$ cat src/rtl/ctrl_mc.sv
`default_nettype none
// ----------------------------------------------------------------------------
// ctrl_mc : multi-cycle RV32I control sequencer (FETCH/DECODE/EXEC/MEM/WB)
// Revision: 1.0 - initial release
// ----------------------------------------------------------------------------
module ctrl_mc #(
  parameter int MEM_LAT  = 1,
  parameter int USE_RDY  = 0,
  parameter int ALU_OP_W = 4
) (
  input  logic                clk,
  input  logic                rst,
  input  logic [4:0]          opcode,
  input  logic [2:0]          func3,
  input  logic [6:0]          func7,
  input  logic                b,
  input  logic                mem_rdy,
  input  logic                stall,
  output logic                ir_en,
  output logic [ALU_OP_W-1:0] alu_op,
  output logic                reg_wr,
  output logic                we,
  output logic                mem_sel,
  output logic [1:0]          pc_sel,
  output logic                pc_en,
  output logic                illegal,
  output logic [2:0]          state
);

  localparam logic [4:0] c_OP_LOAD   = 5'b00000;
  localparam logic [4:0] c_OP_IMM    = 5'b00100;
  localparam logic [4:0] c_OP_AUIPC  = 5'b00101;
  localparam logic [4:0] c_OP_STORE  = 5'b01000;
  localparam logic [4:0] c_OP_OP     = 5'b01100;
  localparam logic [4:0] c_OP_LUI    = 5'b01101;
  localparam logic [4:0] c_OP_BRANCH = 5'b11000;
  localparam logic [4:0] c_OP_JALR   = 5'b11001;
  localparam logic [4:0] c_OP_JAL    = 5'b11011;

  localparam logic [ALU_OP_W-1:0] c_ALU_ADD   = ALU_OP_W'(0);
  localparam logic [ALU_OP_W-1:0] c_ALU_SUB   = ALU_OP_W'(1);
  localparam logic [ALU_OP_W-1:0] c_ALU_SLT   = ALU_OP_W'(2);
  localparam logic [ALU_OP_W-1:0] c_ALU_SLTU  = ALU_OP_W'(3);
  localparam logic [ALU_OP_W-1:0] c_ALU_XOR   = ALU_OP_W'(4);
  localparam logic [ALU_OP_W-1:0] c_ALU_OR    = ALU_OP_W'(5);
  localparam logic [ALU_OP_W-1:0] c_ALU_AND   = ALU_OP_W'(6);
  localparam logic [ALU_OP_W-1:0] c_ALU_SLL   = ALU_OP_W'(7);
  localparam logic [ALU_OP_W-1:0] c_ALU_SRL   = ALU_OP_W'(8);
  localparam logic [ALU_OP_W-1:0] c_ALU_SRA   = ALU_OP_W'(9);
  localparam logic [ALU_OP_W-1:0] c_ALU_PASSB = ALU_OP_W'(10);

  localparam int                 c_CNT_W    = $clog2(MEM_LAT + 1);
  localparam logic [c_CNT_W-1:0] c_CNT_LAST = c_CNT_W'(MEM_LAT - 1);
  localparam logic [c_CNT_W-1:0] c_CNT_MAX  = c_CNT_W'(MEM_LAT);
  localparam logic [c_CNT_W-1:0] c_CNT_ONE  = c_CNT_W'(1);

  typedef enum logic [2:0] {
    S_FETCH  = 3'd0,
    S_DECODE = 3'd1,
    S_EXEC   = 3'd2,
    S_MEM    = 3'd3,
    S_WB     = 3'd4,
    S_HALT   = 3'd5
  } state_t;

  state_t                r_state;
  logic [ALU_OP_W-1:0]   r_alu_op;
  logic                  r_illegal;
  logic [c_CNT_W-1:0]    r_cnt;

  logic                  w_is_load;
  logic                  w_is_store;
  logic                  w_is_branch;
  logic                  w_is_jal;
  logic                  w_is_jalr;
  logic                  w_is_arith;
  logic                  w_legal;
  logic                  w_mem_done;
  logic                  w_run;
  logic [ALU_OP_W-1:0]   w_alu_dec;
  logic                  w_unused;

  assign w_is_load   = (opcode == c_OP_LOAD);
  assign w_is_store  = (opcode == c_OP_STORE);
  assign w_is_branch = (opcode == c_OP_BRANCH);
  assign w_is_jal    = (opcode == c_OP_JAL);
  assign w_is_jalr   = (opcode == c_OP_JALR);
  assign w_is_arith  = (opcode == c_OP_OP) || (opcode == c_OP_IMM);
  assign w_legal     = opcode inside {c_OP_LOAD, c_OP_IMM, c_OP_AUIPC, c_OP_STORE, c_OP_OP,
                                      c_OP_LUI, c_OP_BRANCH, c_OP_JALR, c_OP_JAL};
  assign w_mem_done  = (USE_RDY != 0) ? mem_rdy : (r_cnt == c_CNT_LAST);
  assign w_run       = rst & ~stall;
  assign w_unused    = ^{func7[6], func7[4:0]};

  always_comb begin
    w_alu_dec = c_ALU_ADD;
    if (opcode == c_OP_LUI) begin
      w_alu_dec = c_ALU_PASSB;
    end else if (w_is_arith) begin
      case (func3)
        3'b000:  w_alu_dec = ((opcode == c_OP_OP) && func7[5]) ? c_ALU_SUB : c_ALU_ADD;
        3'b001:  w_alu_dec = c_ALU_SLL;
        3'b010:  w_alu_dec = c_ALU_SLT;
        3'b011:  w_alu_dec = c_ALU_SLTU;
        3'b100:  w_alu_dec = c_ALU_XOR;
        3'b101:  w_alu_dec = func7[5] ? c_ALU_SRA : c_ALU_SRL;
        3'b110:  w_alu_dec = c_ALU_OR;
        default: w_alu_dec = c_ALU_AND;
      endcase
    end
  end

  always_ff @(posedge clk or negedge rst) begin
    if (!rst) begin
      r_state   <= S_FETCH;
      r_alu_op  <= '0;
      r_illegal <= 1'b0;
      r_cnt     <= '0;
    end else if (!stall) begin
      case (r_state)
        S_FETCH: r_state <= S_DECODE;
        S_DECODE: begin
          if (w_legal) begin
            r_state  <= S_EXEC;
            r_alu_op <= w_alu_dec;
          end else begin
            r_state   <= S_HALT;
            r_illegal <= 1'b1;
          end
        end
        S_EXEC: begin
          r_cnt <= '0;
          if (w_is_load || w_is_store) r_state <= S_MEM;
          else if (w_is_branch)        r_state <= S_FETCH;
          else                         r_state <= S_WB;
        end
        S_MEM: begin
          // saturate rather than wrap so a long rdy wait cannot alias an early exit
          if (r_cnt != c_CNT_MAX) r_cnt <= r_cnt + c_CNT_ONE;
          if (w_mem_done) r_state <= w_is_store ? S_FETCH : S_WB;
        end
        S_WB:    r_state <= S_FETCH;
        default: r_state <= S_HALT;
      endcase
    end
  end

  // Enables decode the registered state so stall and async reset gate them in the same cycle.
  always_comb begin
    ir_en   = 1'b0;
    reg_wr  = 1'b0;
    we      = 1'b0;
    pc_en   = 1'b0;
    pc_sel  = 2'b00;
    mem_sel = (r_state == S_MEM);
    case (r_state)
      S_FETCH: ir_en = w_run;
      S_EXEC: begin
        if (w_is_branch) begin
          pc_en  = w_run;
          pc_sel = b ? 2'b01 : 2'b00;
        end
      end
      S_MEM: begin
        we    = w_run & w_is_store;
        pc_en = w_run & w_is_store & w_mem_done;
      end
      S_WB: begin
        reg_wr = w_run;
        pc_en  = w_run;
        pc_sel = w_is_jal ? 2'b01 : (w_is_jalr ? 2'b10 : 2'b00);
      end
      default: ;
    endcase
  end

  assign alu_op  = r_alu_op;
  assign illegal = r_illegal;
  assign state   = r_state;

endmodule
`default_nettype wire

$ cat config.mk
export PLATFORM = asap7
export DESIGN_NAME = ctrl_mc
export DESIGN_NICKNAME = d
export VERILOG_FILES = /design/src/rtl/ctrl_mc.sv
export SDC_FILE = /design/constraint.sdc
export NUM_CORES = 1
export LEC_CHECK = 0
export BUFFER_PORTS_ARGS = -buffer_cell BUFx2_ASAP7_75t_R
export CORE_MARGIN = 2.5
export CORE_UTILIZATION = 54
export CORNER = WC
export CTS_CLUSTER_DIAMETER = 40
export CTS_CLUSTER_SIZE = 12
export DETAILED_ROUTE_END_ITERATION = 16
export PLACE_DENSITY = 0.92
export SLEW_MARGIN = 20
export SYNTH_ARGS = -nofsm -noshare
export SYNTH_HDL_FRONTEND = slang
export SYNTH_SLANG_ARGS = --single-unit
$ cat constraint.sdc
# times in ps, capacitances in fF
create_clock -name clk -period 1210 [get_ports clk]
set_input_delay 302.5 -clock clk [delete_from_list [all_inputs] [get_ports clk]]
set_output_delay 302.5 -clock clk [all_outputs]
set_load 10 [all_outputs]
==> metrics.log, run 1 <==
INFO  metric critPathLaunchType = input pin
INFO  metric synth.distinct_cells = 31
INFO  metric timing.critical_path.arrival = 595 ps
INFO  metric max_slew.worst_pin.slew = 161 ps
INFO  metric maxClockFrequency = about 1.1 GHz
INFO  metric cts_resized = 0
INFO  metric int_power = between 0.02 and 0.025 mW
INFO  metric first_pass_grt_wire_length = 441 microns
INFO  metric p_clk_frac = 0.102
INFO  metric vias_per_cell = between 6 and 7
INFO  metric syn_avg_cell_area = 0.121 sq um
INFO  metric layout-drive-gt1-share = 0.451
INFO  metric place.port_buffers = 27
INFO  metric ys_ff_latch = 9
INFO  metric total_switching_power = about 0.026 mW
INFO  metric share_seq_of_total_power = 0.319
INFO  metric layout-area-overhead-vs-synth = 21.1%
INFO  metric drc_errors = 0
INFO  metric clock_tree.root_cell = BUFx2_ASAP7_75t_R
INFO  metric antenna_cells = 0
INFO  metric yosysSeqAreaShare = 0.281
INFO  metric drt.antenna.violating_nets = 0
INFO  metric grtUsageTotal = 0.0356
INFO  metric initial_standard_cell_utilization_of_the_core = 0.598
INFO  metric timing_worst_setup_path_type = input pin to output pin
INFO  metric fp.coreArea = ~20 sq um
INFO  metric grt_start_max_net_pins = 12
INFO  metric netlist_instances = 100
INFO  metric fp.dieW = 9.74 microns
INFO  metric chipHeight = 9.74 microns
INFO  metric max-vdd-ir-drop = 1.31 mV
INFO  metric unrepaired_setup_endpoints_after_global_routing = no
INFO  metric cts_buffers = 3
INFO  metric power.switching_fraction = 0.529
INFO  metric cts_post_setup_buffers_inserted = 0
INFO  metric numPlacedInstances = 161
INFO  metric tmin_final = about 900 ps
INFO  metric postRouteWirelength = roughly 280 microns
INFO  metric dieArea = 94.8 sq um
INFO  metric final.setup.tns = 0 ps
INFO  metric rrSetupSlack = 815 ps
INFO  metric path_max_fanout = 5
INFO  metric netlist_area = 12.1 sq um
INFO  metric routedLengthm2 = around 80 microns
INFO  metric worstPathRequired = roughly 910 ps
INFO  metric floorplan.rows = 16
INFO  metric vias = 1016
INFO  metric hp-class = flop to flop
INFO  metric routedWlPerCell = 1.67 microns
INFO  metric design.portCount = 35
INFO  metric clk_path_buf_depth = 2
INFO  metric stdcell_count = 165
INFO  metric synthesis.yosys.warnings = 1
INFO  metric globalRoute.totalOverflow = 0
INFO  metric hpwl = 237 microns
INFO  metric number_of_max_slew_violations_in_the_final_report = 0
INFO  metric cts_hold_buf = 0
INFO  metric finalCritPeriodShare = 0.742
INFO  metric cts_max_level = 1
INFO  metric p_leak = ~170 nW
INFO  metric detailroute.wirelength.m3 = 137 microns
INFO  metric critical_path_capture_point_type = output pin
INFO  metric grt_pass1_vias = 971
INFO  metric dr.first_iter.drc_count = 51
INFO  metric setup_violations = 0
INFO  metric nNetsFinal = 154
INFO  metric clkSlewWorstSetupHoldPaths = between 20 and 30 ps
INFO  metric power.combinational.fraction = 0.579
INFO  metric fin_worst_skew = 3.05 ps
INFO  metric detail_route.first_pass.iterations = 4
INFO  metric cts.sink_count = 9
INFO  metric relSlewSlack = 0.497
INFO  metric insertion_delay = 56 ps
INFO  metric routabilityCongestion = about 0.47
INFO  metric power-per-cell-area = 3330 nW/um^2
INFO  metric route.m4.wl = 31 microns
INFO  metric clock_tree_from_tritoncts = built
INFO  metric outcome = complete, no violations
INFO  metric maxCapViolCount = 0
INFO  metric hold_violation_total_from_the_final_report = 0
## Yosys cell counts
cell type	count	area, sq um
INVx6_ASAP7_75t_R	1	0.117
AND5x1_ASAP7_75t_R	1	0.117
MAJx2_ASAP7_75t_R	2	0.262
XNOR2x2_ASAP7_75t_R	1	0.160
AND2x2_ASAP7_75t_R	5	0.437
AO21x2_ASAP7_75t_R	1	0.102
INVx2_ASAP7_75t_R	3	0.175
NOR2x1_ASAP7_75t_R	4	0.350
OAI21x1_ASAP7_75t_R	3	0.350
BUFx6f_ASAP7_75t_R	2	0.292
BUFx12f_ASAP7_75t_R	2	0.525
BUFx3_ASAP7_75t_R	1	0.0875
AND3x1_ASAP7_75t_R	9	0.787
OR4x1_ASAP7_75t_R	3	0.306
OR4x2_ASAP7_75t_R	3	0.350
OR3x1_ASAP7_75t_R	3	0.262
AOI21x1_ASAP7_75t_R	3	0.350
INVx8_ASAP7_75t_R	1	0.146
OA21x2_ASAP7_75t_R	6	0.612
AO21x1_ASAP7_75t_R	5	0.437
NOR2x2_ASAP7_75t_R	1	0.146
TIEHIx1_ASAP7_75t_R	1	0.0437
DFFASRHQNx1_ASAP7_75t_R	9	3.41
AND4x2_ASAP7_75t_R	1	0.117
AO32x1_ASAP7_75t_R	1	0.117
AOI22x1_ASAP7_75t_R	2	0.292
OA211x2_ASAP7_75t_R	4	0.467
AND4x1_ASAP7_75t_R	4	0.408
BUFx2_ASAP7_75t_R	1	0.0729
INVx1_ASAP7_75t_R	15	0.656
NAND2x1_ASAP7_75t_R	2	0.175
## registers in the layout, summed over array words and instances, names as in the netlist
signal and count:
illegal 1, state 3, alu_op 4, r_cnt 1
## routing by layer
metal	vias to the layer above	track usage	share of wire
M3	71	0.0677	0.50
M7	-	0	0
M1	401	-	-
M4	29	0.0175	0.11
M6	0	0	0
M5	0	0.0269	0.087
M2	515	0.0626	0.29
## final cells by class
type | instances | area (sq um)
Multi-Input combinational cell | 64 | 6.60
Fill cell | 112 | 5.60
Sequential cell | 9 | 3.41
Timing Repair Buffer | 27 | 1.97
Inverter | 20 | 1.09
Tap cell | 32 | 0.933
Tie cell | 9 | 0.394
Clock buffer | 4 | 0.292
## logic make-up after synthesis
kind of cell / after synthesis / synth area share
simple gates: 36 / 0.285
buf+inv: 26 / 0.171
compound gates: 25 / 0.225
flops: 9 / 0.281
fa+ha+maj: 2 / 0.0216
xor+xnor: 1 / 0.0132
other cells: 1 / 0.00361
## layout by cell type (no fill, tap or decap), drive strengths merged
cell type | netlist | final
AND4 | 5 | 5
AOI22 | 2 | 2
OAI21 | 3 | 3
OR3 | 3 | 3
XNOR2 | 1 | 1
OA211 | 4 | 4
AO21 | 6 | 6
OA21 | 6 | 6
MAJ | 2 | 2
AND5 | 1 | 1
NAND2 | 2 | 2
INV | 20 | 20
OR4 | 6 | 6
AO32 | 1 | 1
BUF | 6 | 31
AND3 | 9 | 9
AND2 | 5 | 5
NOR2 | 5 | 5
TIEHI | 1 | 9
DFFASRHQN | 9 | 9
AOI21 | 3 | 3
## metrics by stage
step / power, mW / setup slack [ps] / cell area [sq um] / hold WS, ps / util
final: 0.0489 / 312 / 14.7 / 82.9 / 0.724
after CTS: 0.0491 / 312 / 14.7 / 82.2 / 0.724
after global routing: 0.0505 / 303 / 14.7 / 85.6 / 0.724
after detailed placement: 0.0443 / 312 / 14.4 / 82.6 / 0.710
after floorplan: 0.0412 / 330 / 12.5 / 78.7 / -
after global placement: 0.0438 / 316 / 14.4 / 81.7 / 0.710
## power groups by stage
stage	Combinational (mW)	Clock (mW)	Sequential [mW]
after floorplan	0.0284	0	0.0128
after global placement	0.0282	0	0.0157
after detailed placement	0.0285	0	0.0158
after CTS	0.0286	0.00494	0.0156
after global routing	0.0294	0.00518	0.0159
final	0.0283	0.00499	0.0156
## critical path: stages
cell	delay, ps
BUFx2_ASAP7_75t_R	31
INVx1_ASAP7_75t_R	27
AND3x1_ASAP7_75t_R	49
AND5x1_ASAP7_75t_R	68
OA21x2_ASAP7_75t_R	36
AO21x2_ASAP7_75t_R	22
BUFx2_ASAP7_75t_R	56
## path summary, 6_finish.rpt
check | startpoint | end | cells past startpoint
setup / recovery | opcode[2] | pc_en | 7
hold / removal | alu_op[0] | alu_op[0] | 1
setup reg to reg | state[1] | alu_op[0] | 4
hold reg to reg | alu_op[0] | alu_op[0] | 1
max in group asynchronous | rst | r_cnt | 1
min in group asynchronous | rst | alu_op[2] | 1
(Power assumes the default switching activity.)
==> run 2: changes to the inputs <==
Settings changed: CORE_UTILIZATION 54 to 50, PLACE_DENSITY 0.92 to 0.87.
Clock period 1210 ps to 912 ps, I/O delays scaled along.
==> metrics.log, run 2 (same netlist as run 1, synthesis figures left out) <==
INFO  metric clock_tree.root_cell = BUFx2_ASAP7_75t_R (unchanged)
INFO  metric timing.rr.start = state[1] (unchanged)
INFO  metric drc_errors = 0 (unchanged)
INFO  metric detail_route.first_pass.iterations = 2 (was 4)
INFO  metric power.total = 0.0646 mW (was 0.0489 mW)
INFO  metric rrSetupSlack = 519 ps (was 815 ps)
INFO  metric cts_hold_buf = 0 (unchanged)
INFO  metric utilization = 0.661 (was 0.724)
INFO  metric cts.sink_count = 9 (unchanged)
INFO  metric cts_post_setup_buffers_inserted = 0 (unchanged)
INFO  metric dieArea = 98.5 sq um (was 94.8 sq um)
INFO  metric worst-r2r-cell-count = 4 (unchanged)
INFO  metric unrepaired_setup_endpoints_after_global_routing = no (unchanged)
INFO  metric layout-area-overhead-vs-synth = 21.6% (was 21.1%)
INFO  metric cts_resized = 0 (unchanged)
INFO  metric p_leak = 165 nW (unchanged)
INFO  metric layout_commonest_cell = BUFx2_ASAP7_75t_R (unchanged)
INFO  metric layout-drive-gt1-share = 0.451 (unchanged)
INFO  metric postRouteWirelength = 275 microns (unchanged)
INFO  metric cts_max_level = 1 (unchanged)
INFO  metric chipHeight = 9.93 microns (was 9.74 microns)
INFO  metric finalCritPeriodShare = 0.820
INFO  metric max_slew.worst_pin.slew = 159 ps (was 161 ps)
INFO  metric timing_worst_setup_path_type = input pin to output pin (unchanged)
INFO  metric worstPathRequired = 684 ps (was 908 ps)
INFO  metric final_cell_mix = 31 x BUFx2_ASAP7_75t_R, 15 x INVx1_ASAP7_75t_R, 9 x AND3x1_ASAP7_75t_R, 9 x DFFASRHQNx1_ASAP7_75t_R, 9 x TIEHIx1_ASAP7_75t_R (unchanged)
INFO  metric design.portCount = 35 (unchanged)
INFO  metric number_of_max_slew_violations_in_the_final_report = 0 (unchanged)
INFO  metric stdcell_count = 167 (was 165)
INFO  metric routabilityCongestion = 0.478 (was 0.469)
INFO  metric hpwl = 237 microns (about the same)
INFO  metric maxClockFrequency = about 1.3 GHz
INFO  metric cpLargestDelayFamily = simple AND/OR/NAND/NOR gates (unchanged)
INFO  metric largest_register_ff_count = 4 (unchanged)
INFO  metric numPlacedInstances = 163 (was 161)
INFO  metric layout.filler_cells = 138 (was 112)
INFO  metric timing.critical_path.buf_inv = 3 (unchanged)
INFO  metric timing.critical_path.cells = BUFx2 > INVx1 > AND3x1 > AND5x1 > OA21x2 > AO21x2 > BUFx2 (unchanged)
INFO  metric insertion_delay = 55 ps (was 56 ps)
INFO  metric tmin_final = 748 ps
INFO  metric hp-class = flop to flop (unchanged)
INFO  metric dr.first_iter.drc_count = 42 (was 51)
INFO  metric clkSlewWorstSetupHoldPaths = 27 ps (was 28 ps)
INFO  metric path_max_fanout = 5 (unchanged)
INFO  metric maxCapViolCount = 0 (unchanged)
INFO  metric setup_violations = 0 (unchanged)
INFO  metric nNetsFinal = 154 (unchanged)
INFO  metric grt_start_max_net_pins = 12 (unchanged)
INFO  metric vias_per_cell = 6.03 (was 6.16)
INFO  metric hold_violation_total_from_the_final_report = 0 (unchanged)
INFO  metric critical_path.slowest_cell = AND5x1_ASAP7_75t_R (unchanged)
INFO  metric antenna_cells = 0 (unchanged)
INFO  metric relSlewSlack = 0.502 (was 0.497)
INFO  metric timing.critical_path.slowest_cell_delay = 68 ps (about the same)
INFO  metric first_pass_grt_wire_length = 432 microns (was 441 microns)
INFO  metric fp.coreArea = 22.3 sq um (was 20.3 sq um)
INFO  metric clock_tree_from_tritoncts = built (unchanged)
INFO  metric outcome = complete, no violations (unchanged)
INFO  metric fp.dieW = 9.93 microns (was 9.74 microns)
INFO  metric vias = 1007 (was 1016)
INFO  metric critical_path_capture_point_type = output pin (unchanged)
INFO  metric hold_end = alu_op[2] (was alu_op[0])
INFO  metric hold_start = alu_op[2] (was alu_op[0])
INFO  metric drt.antenna.violating_nets = 0 (unchanged)
INFO  metric place.port_buffers = 27 (unchanged)
INFO  metric final.setup.tns = 0 ps (unchanged)
INFO  metric floorplan.rows = 17 (was 16)
INFO  metric timing.critical_path.arrival = 520 ps (was 595 ps)
INFO  metric globalRoute.totalOverflow = 0 (unchanged)
INFO  metric critPathLaunchType = input pin (unchanged)
INFO  metric fin_worst_skew = 2.53 ps (was 3.05 ps)
INFO  metric power-per-cell-area = 4380 nW/um^2 (was 3330 nW/um^2)
INFO  metric crit-reg2reg-capture = alu_op[2] (was alu_op[0])
INFO  metric cts_buffers = 3 (unchanged)
INFO  metric clk_path_buf_depth = 2 (unchanged)
INFO  metric initial_standard_cell_utilization_of_the_core = 0.544 (was 0.598)
INFO  metric critical_path.most_common_cell = BUFx2_ASAP7_75t_R (unchanged)
INFO  metric timing.hold.worst_path_depth = 1 (unchanged)
INFO  metric grtUsageTotal = 0.0337 (was 0.0356)
INFO  metric grt_pass1_vias = 957 (was 971)
INFO  metric routedWlPerCell = 1.65 microns (was 1.67 microns)
INFO  metric max-vdd-ir-drop = 1.56 mV (was 1.31 mV)
-- run 2: cell counts in the layout (fill, tap and decap cells not counted) --
Identical to the previous run, type by type.
-- run 2: final cells by class --
| type | instances | area, sq um | share of cell area |
|---|---|---|---|
| Multi-Input combinational cell | 64 | 6.60 | 0.448 |
| Sequential cell | 9 | 3.41 | 0.231 |
| Timing Repair Buffer | 27 | 1.97 | 0.133 |
| Inverter | 20 | 1.09 | 0.0741 |
| Tap cell | 34 | 0.991 | 0.0672 |
| Tie cell | 9 | 0.394 | 0.0267 |
| Clock buffer | 4 | 0.292 | 0.0198 |
-- run 2: how the worst max path moves through the flow --
stage,start,endpoint,slack [ps],cells past startpoint
after floorplan,stall,pc_en,181,5
after global placement,opcode[2],pc_en,169,7
after detailed placement,opcode[2],pc_en,165,7
after CTS,opcode[2],pc_en,165,7
after global routing,opcode[2],pc_en,154,7
final,opcode[2],pc_en,164,7
-- run 2: worst register-to-register path: cells and delay by family, from the launching register on --
| family | cells | stage delay (ps) |
|---|---|---|
| and+or+nand+nor | 3 | 201 |
| DFF | 1 | 148 |
| AOI/OAI and AO/OA | 1 | 15 |
-- run 2: report_power, final --
part / switching (mW) / internal [mW]
clock: 0.00299 / 0.00344
sequential: 0.00607 / 0.0145
combinational: 0.0250 / 0.0124
-- run 2: stage by stage --
step | hold WS, ps | cell area [sq um] | worst slack [ps]
floorplan | 78.7 | 12.5 | 181
global placement | 81.3 | 14.5 | 169
detailed placement | 82.3 | 14.5 | 165
CTS | 81.9 | 14.8 | 165
global route | 83.8 | 14.8 | 154
finish | 81.6 | 14.8 | 164
-- run 2: layer usage --
| layer | GRT usage | vias up | routed length [microns] |
|---|---|---|---|
| M7 | 0 | - | 0 |
| M6 | 0 | 0 | 0 |
| M4 | 0.0176 | 22 | 29 |
| M1 | - | 401 | - |
| M5 | 0.0235 | 2 | 26 |
| M2 | 0.0553 | 516 | 83 |
| M3 | 0.0689 | 66 | 136 |
==> run 3: changes to the inputs <==
Clock period 912 ps to 720 ps, I/O delays scaled along.
==> metrics.log, run 3 (same netlist as run 1, synthesis figures left out) <==
INFO  metric drt.antenna.violating_nets = 0 (unchanged)
INFO  metric p_leak = 165 nW (unchanged)
INFO  metric vias = 1009 (was 1007)
INFO  metric critPathLaunchType = input pin (unchanged)
INFO  metric maxClockFrequency = 1.53 GHz
INFO  metric clock_tree.root_cell = BUFx2_ASAP7_75t_R (unchanged)
INFO  metric number_of_max_slew_violations_in_the_final_report = 0 (unchanged)
INFO  metric route.m4.wl = 24 microns (was 29 microns)
INFO  metric placement.cell_area = 14.5 sq um (unchanged)
INFO  metric critical_path_capture_point_type = output pin (unchanged)
INFO  metric critical_path.most_common_cell = BUFx2_ASAP7_75t_R (unchanged)
INFO  metric final.setup.tns = 0 ps (unchanged)
INFO  metric timing_worst_setup_path_type = input pin to output pin (unchanged)
INFO  metric maxCapViolCount = 0 (unchanged)
INFO  metric grtUsageTotal = 0.0347 (was 0.0337)
INFO  metric finalCritPeriodShare = 0.905
INFO  metric path_max_fanout = 5 (unchanged)
INFO  metric chipHeight = 9.93 microns (unchanged)
INFO  metric antenna_cells = 0 (unchanged)
INFO  metric initial_standard_cell_utilization_of_the_core = 0.544 (unchanged)
INFO  metric timing.critical_path.slowest_cell_delay = 68 ps (about the same)
INFO  metric drc_errors = 0 (unchanged)
INFO  metric dieArea = 98.5 sq um (unchanged)
INFO  metric outcome = complete, no violations (unchanged)
INFO  metric unrepaired_setup_endpoints_after_global_routing = no (unchanged)
INFO  metric cts_max_level = 1 (unchanged)
INFO  metric vias_per_cell = 6.04 (was 6.03)
INFO  metric cts_post_setup_buffers_inserted = 0 (unchanged)
INFO  metric grt_pass1_vias = 928 (was 957)
INFO  metric worstPathRequired = 540 ps (was 684 ps)
INFO  metric hold_violation_total_from_the_final_report = 0 (unchanged)
INFO  metric globalRoute.totalOverflow = 0 (unchanged)
INFO  metric layout-drive-gt1-share = 0.451 (unchanged)
INFO  metric clkSlewWorstSetupHoldPaths = 27 ps (about the same)
INFO  metric utilization = 0.661 (unchanged)
INFO  metric setup_violations = 0 (unchanged)
INFO  metric fp.dieW = 9.93 microns (unchanged)
INFO  metric layout_commonest_cell = BUFx2_ASAP7_75t_R (unchanged)
INFO  metric design.portCount = 35 (unchanged)
INFO  metric hp-class = flop to flop (unchanged)
INFO  metric layout-area-overhead-vs-synth = 21.6% (unchanged)
INFO  metric max-vdd-ir-drop = 2.19 mV (was 1.56 mV)
INFO  metric stdcell_count = 167 (unchanged)
INFO  metric fin_worst_skew = 3.03 ps (was 2.53 ps)
INFO  metric timing.critical_path.buf_inv = 3 (unchanged)
INFO  metric detail_route.first_pass.iterations = 2 (unchanged)
INFO  metric critical_path.slowest_cell = AND5x1_ASAP7_75t_R (unchanged)
INFO  metric postRouteWirelength = 278 microns (was 275 microns)
INFO  metric routedLengthm2 = 87 microns (was 83 microns)
INFO  metric floorplan.rows = 17 (unchanged)
INFO  metric cts_buffers = 3 (unchanged)
INFO  metric fp.coreArea = 22.3 sq um (unchanged)
INFO  metric fin_ws = 68.2 ps (was 164 ps)
INFO  metric dr.first_iter.drc_count = 10 (was 42)
INFO  metric timing.rr.start = state[1] (unchanged)
INFO  metric place_worst_setup_slack = 69.8 ps (was 165 ps)
INFO  metric timing.critical_path.cells = BUFx2 > INVx1 > AND3x1 > AND5x1 > OA21x2 > AO21x2 > BUFx2 (unchanged)
INFO  metric cts_hold_buf = 0 (unchanged)
INFO  metric numPlacedInstances = 163 (unchanged)
INFO  metric layout.filler_cells = 135 (was 138)
INFO  metric power-per-cell-area = 5570 nW/um^2 (was 4380 nW/um^2)
INFO  metric cts.sink_count = 9 (unchanged)
INFO  metric grt_start_max_net_pins = 12 (unchanged)
INFO  metric clk_path_buf_depth = 2 (unchanged)
INFO  metric routabilityCongestion = 0.477 (was 0.478)
INFO  metric relSlewSlack = 0.483 (was 0.502)
INFO  metric cts_resized = 0 (unchanged)
INFO  metric clock_tree_from_tritoncts = built (unchanged)
INFO  metric final_cell_mix = 31 x BUFx2_ASAP7_75t_R, 15 x INVx1_ASAP7_75t_R, 9 x AND3x1_ASAP7_75t_R, 9 x DFFASRHQNx1_ASAP7_75t_R, 9 x TIEHIx1_ASAP7_75t_R (unchanged)
INFO  metric max_slew.worst_pin.slew = 165 ps (was 159 ps)
INFO  metric insertion_delay = 57 ps (was 55 ps)
INFO  metric largest_register_ff_count = 4 (unchanged)
INFO  metric postLayoutCellArea = 14.8 sq um (unchanged)
INFO  metric routedWlPerCell = 1.66 microns (was 1.65 microns)
INFO  metric hpwl = 241 microns (was 237 microns)
INFO  metric first_pass_grt_wire_length = 433 microns (was 432 microns)
INFO  metric place.port_buffers = 27 (unchanged)
INFO  metric hold_start = alu_op[2] (unchanged)
INFO  metric tmin_final = 652 ps
INFO  metric cpLargestDelayFamily = simple AND/OR/NAND/NOR gates (unchanged)
INFO  metric detailroute.wirelength.m3 = 135 microns (was 136 microns)
INFO  metric nNetsFinal = 154 (unchanged)
INFO  metric crit_path_start = opcode[2] (unchanged)
INFO  metric timing.critical_path.arrival = 472 ps (was 520 ps)
==> run 3: report_power, final <==
part / internal (mW) / total [mW] / switching (mW)
sequential: 0.0184 / 0.0263 / 0.00784
combinational: 0.0157 / 0.0476 / 0.0317
clock: 0.00436 / 0.00834 / 0.00397
total: 0.0385 / 0.0822 / 0.0436
==> run 3: cell type report <==
cell class / count / area (sq um) / area share
multi-input cells: 64 / 6.60 / 0.448
flip-flops and latches: 9 / 3.41 / 0.231
repair buffers: 27 / 1.97 / 0.133
inverters: 20 / 1.09 / 0.0741
well taps: 34 / 0.991 / 0.0672
tie cells: 9 / 0.394 / 0.0267
clock buffers: 4 / 0.292 / 0.0198
==> run 3: metrics by stage <==
step                hold slack, ps  total power, mW
finish                        82.5           0.0822
detailed placement            82.6           0.0744
floorplan                     78.7           0.0691
global route                  84.1           0.0849
CTS                           82.1           0.0825
global placement              81.3           0.0735
==> run 3: final timing paths <==
| kind | slack [ps] | endpoint | depth (start not counted) |
|---|---|---|---|
| setup / recovery | 68 | pc_en | 7 |
| min in group asynchronous | 121 | alu_op[0] | 1 |
| setup reg to reg | 325 | alu_op[0] | 4 |
| hold reg to reg | 82 | alu_op[2] | 1 |
| max in group asynchronous | 578 | r_cnt | 1 |
| hold / removal | 82 | alu_op[2] | 1 |
==> run 3: routing by layer <==
| metal | vias to the layer above | GRT usage | share of wire |
|---|---|---|---|
| M1 | 401 | - | - |
| M2 | 518 | 0.0595 | 0.31 |
| M3 | 64 | 0.0682 | 0.49 |
| M4 | 24 | 0.0139 | 0.086 |
| M5 | 2 | 0.0289 | 0.11 |
| M6 | 0 | 0 | 0 |
| M7 | - | 0 | 0 |
==> run 3: worst register-to-register path: cells and delay by family (launching register included) <==
family / cells / stage delay (ps)
flip-flops: 1 / 149
AO/OA/AOI/OAI: 1 / 16
AND/OR/NAND/NOR: 3 / 199
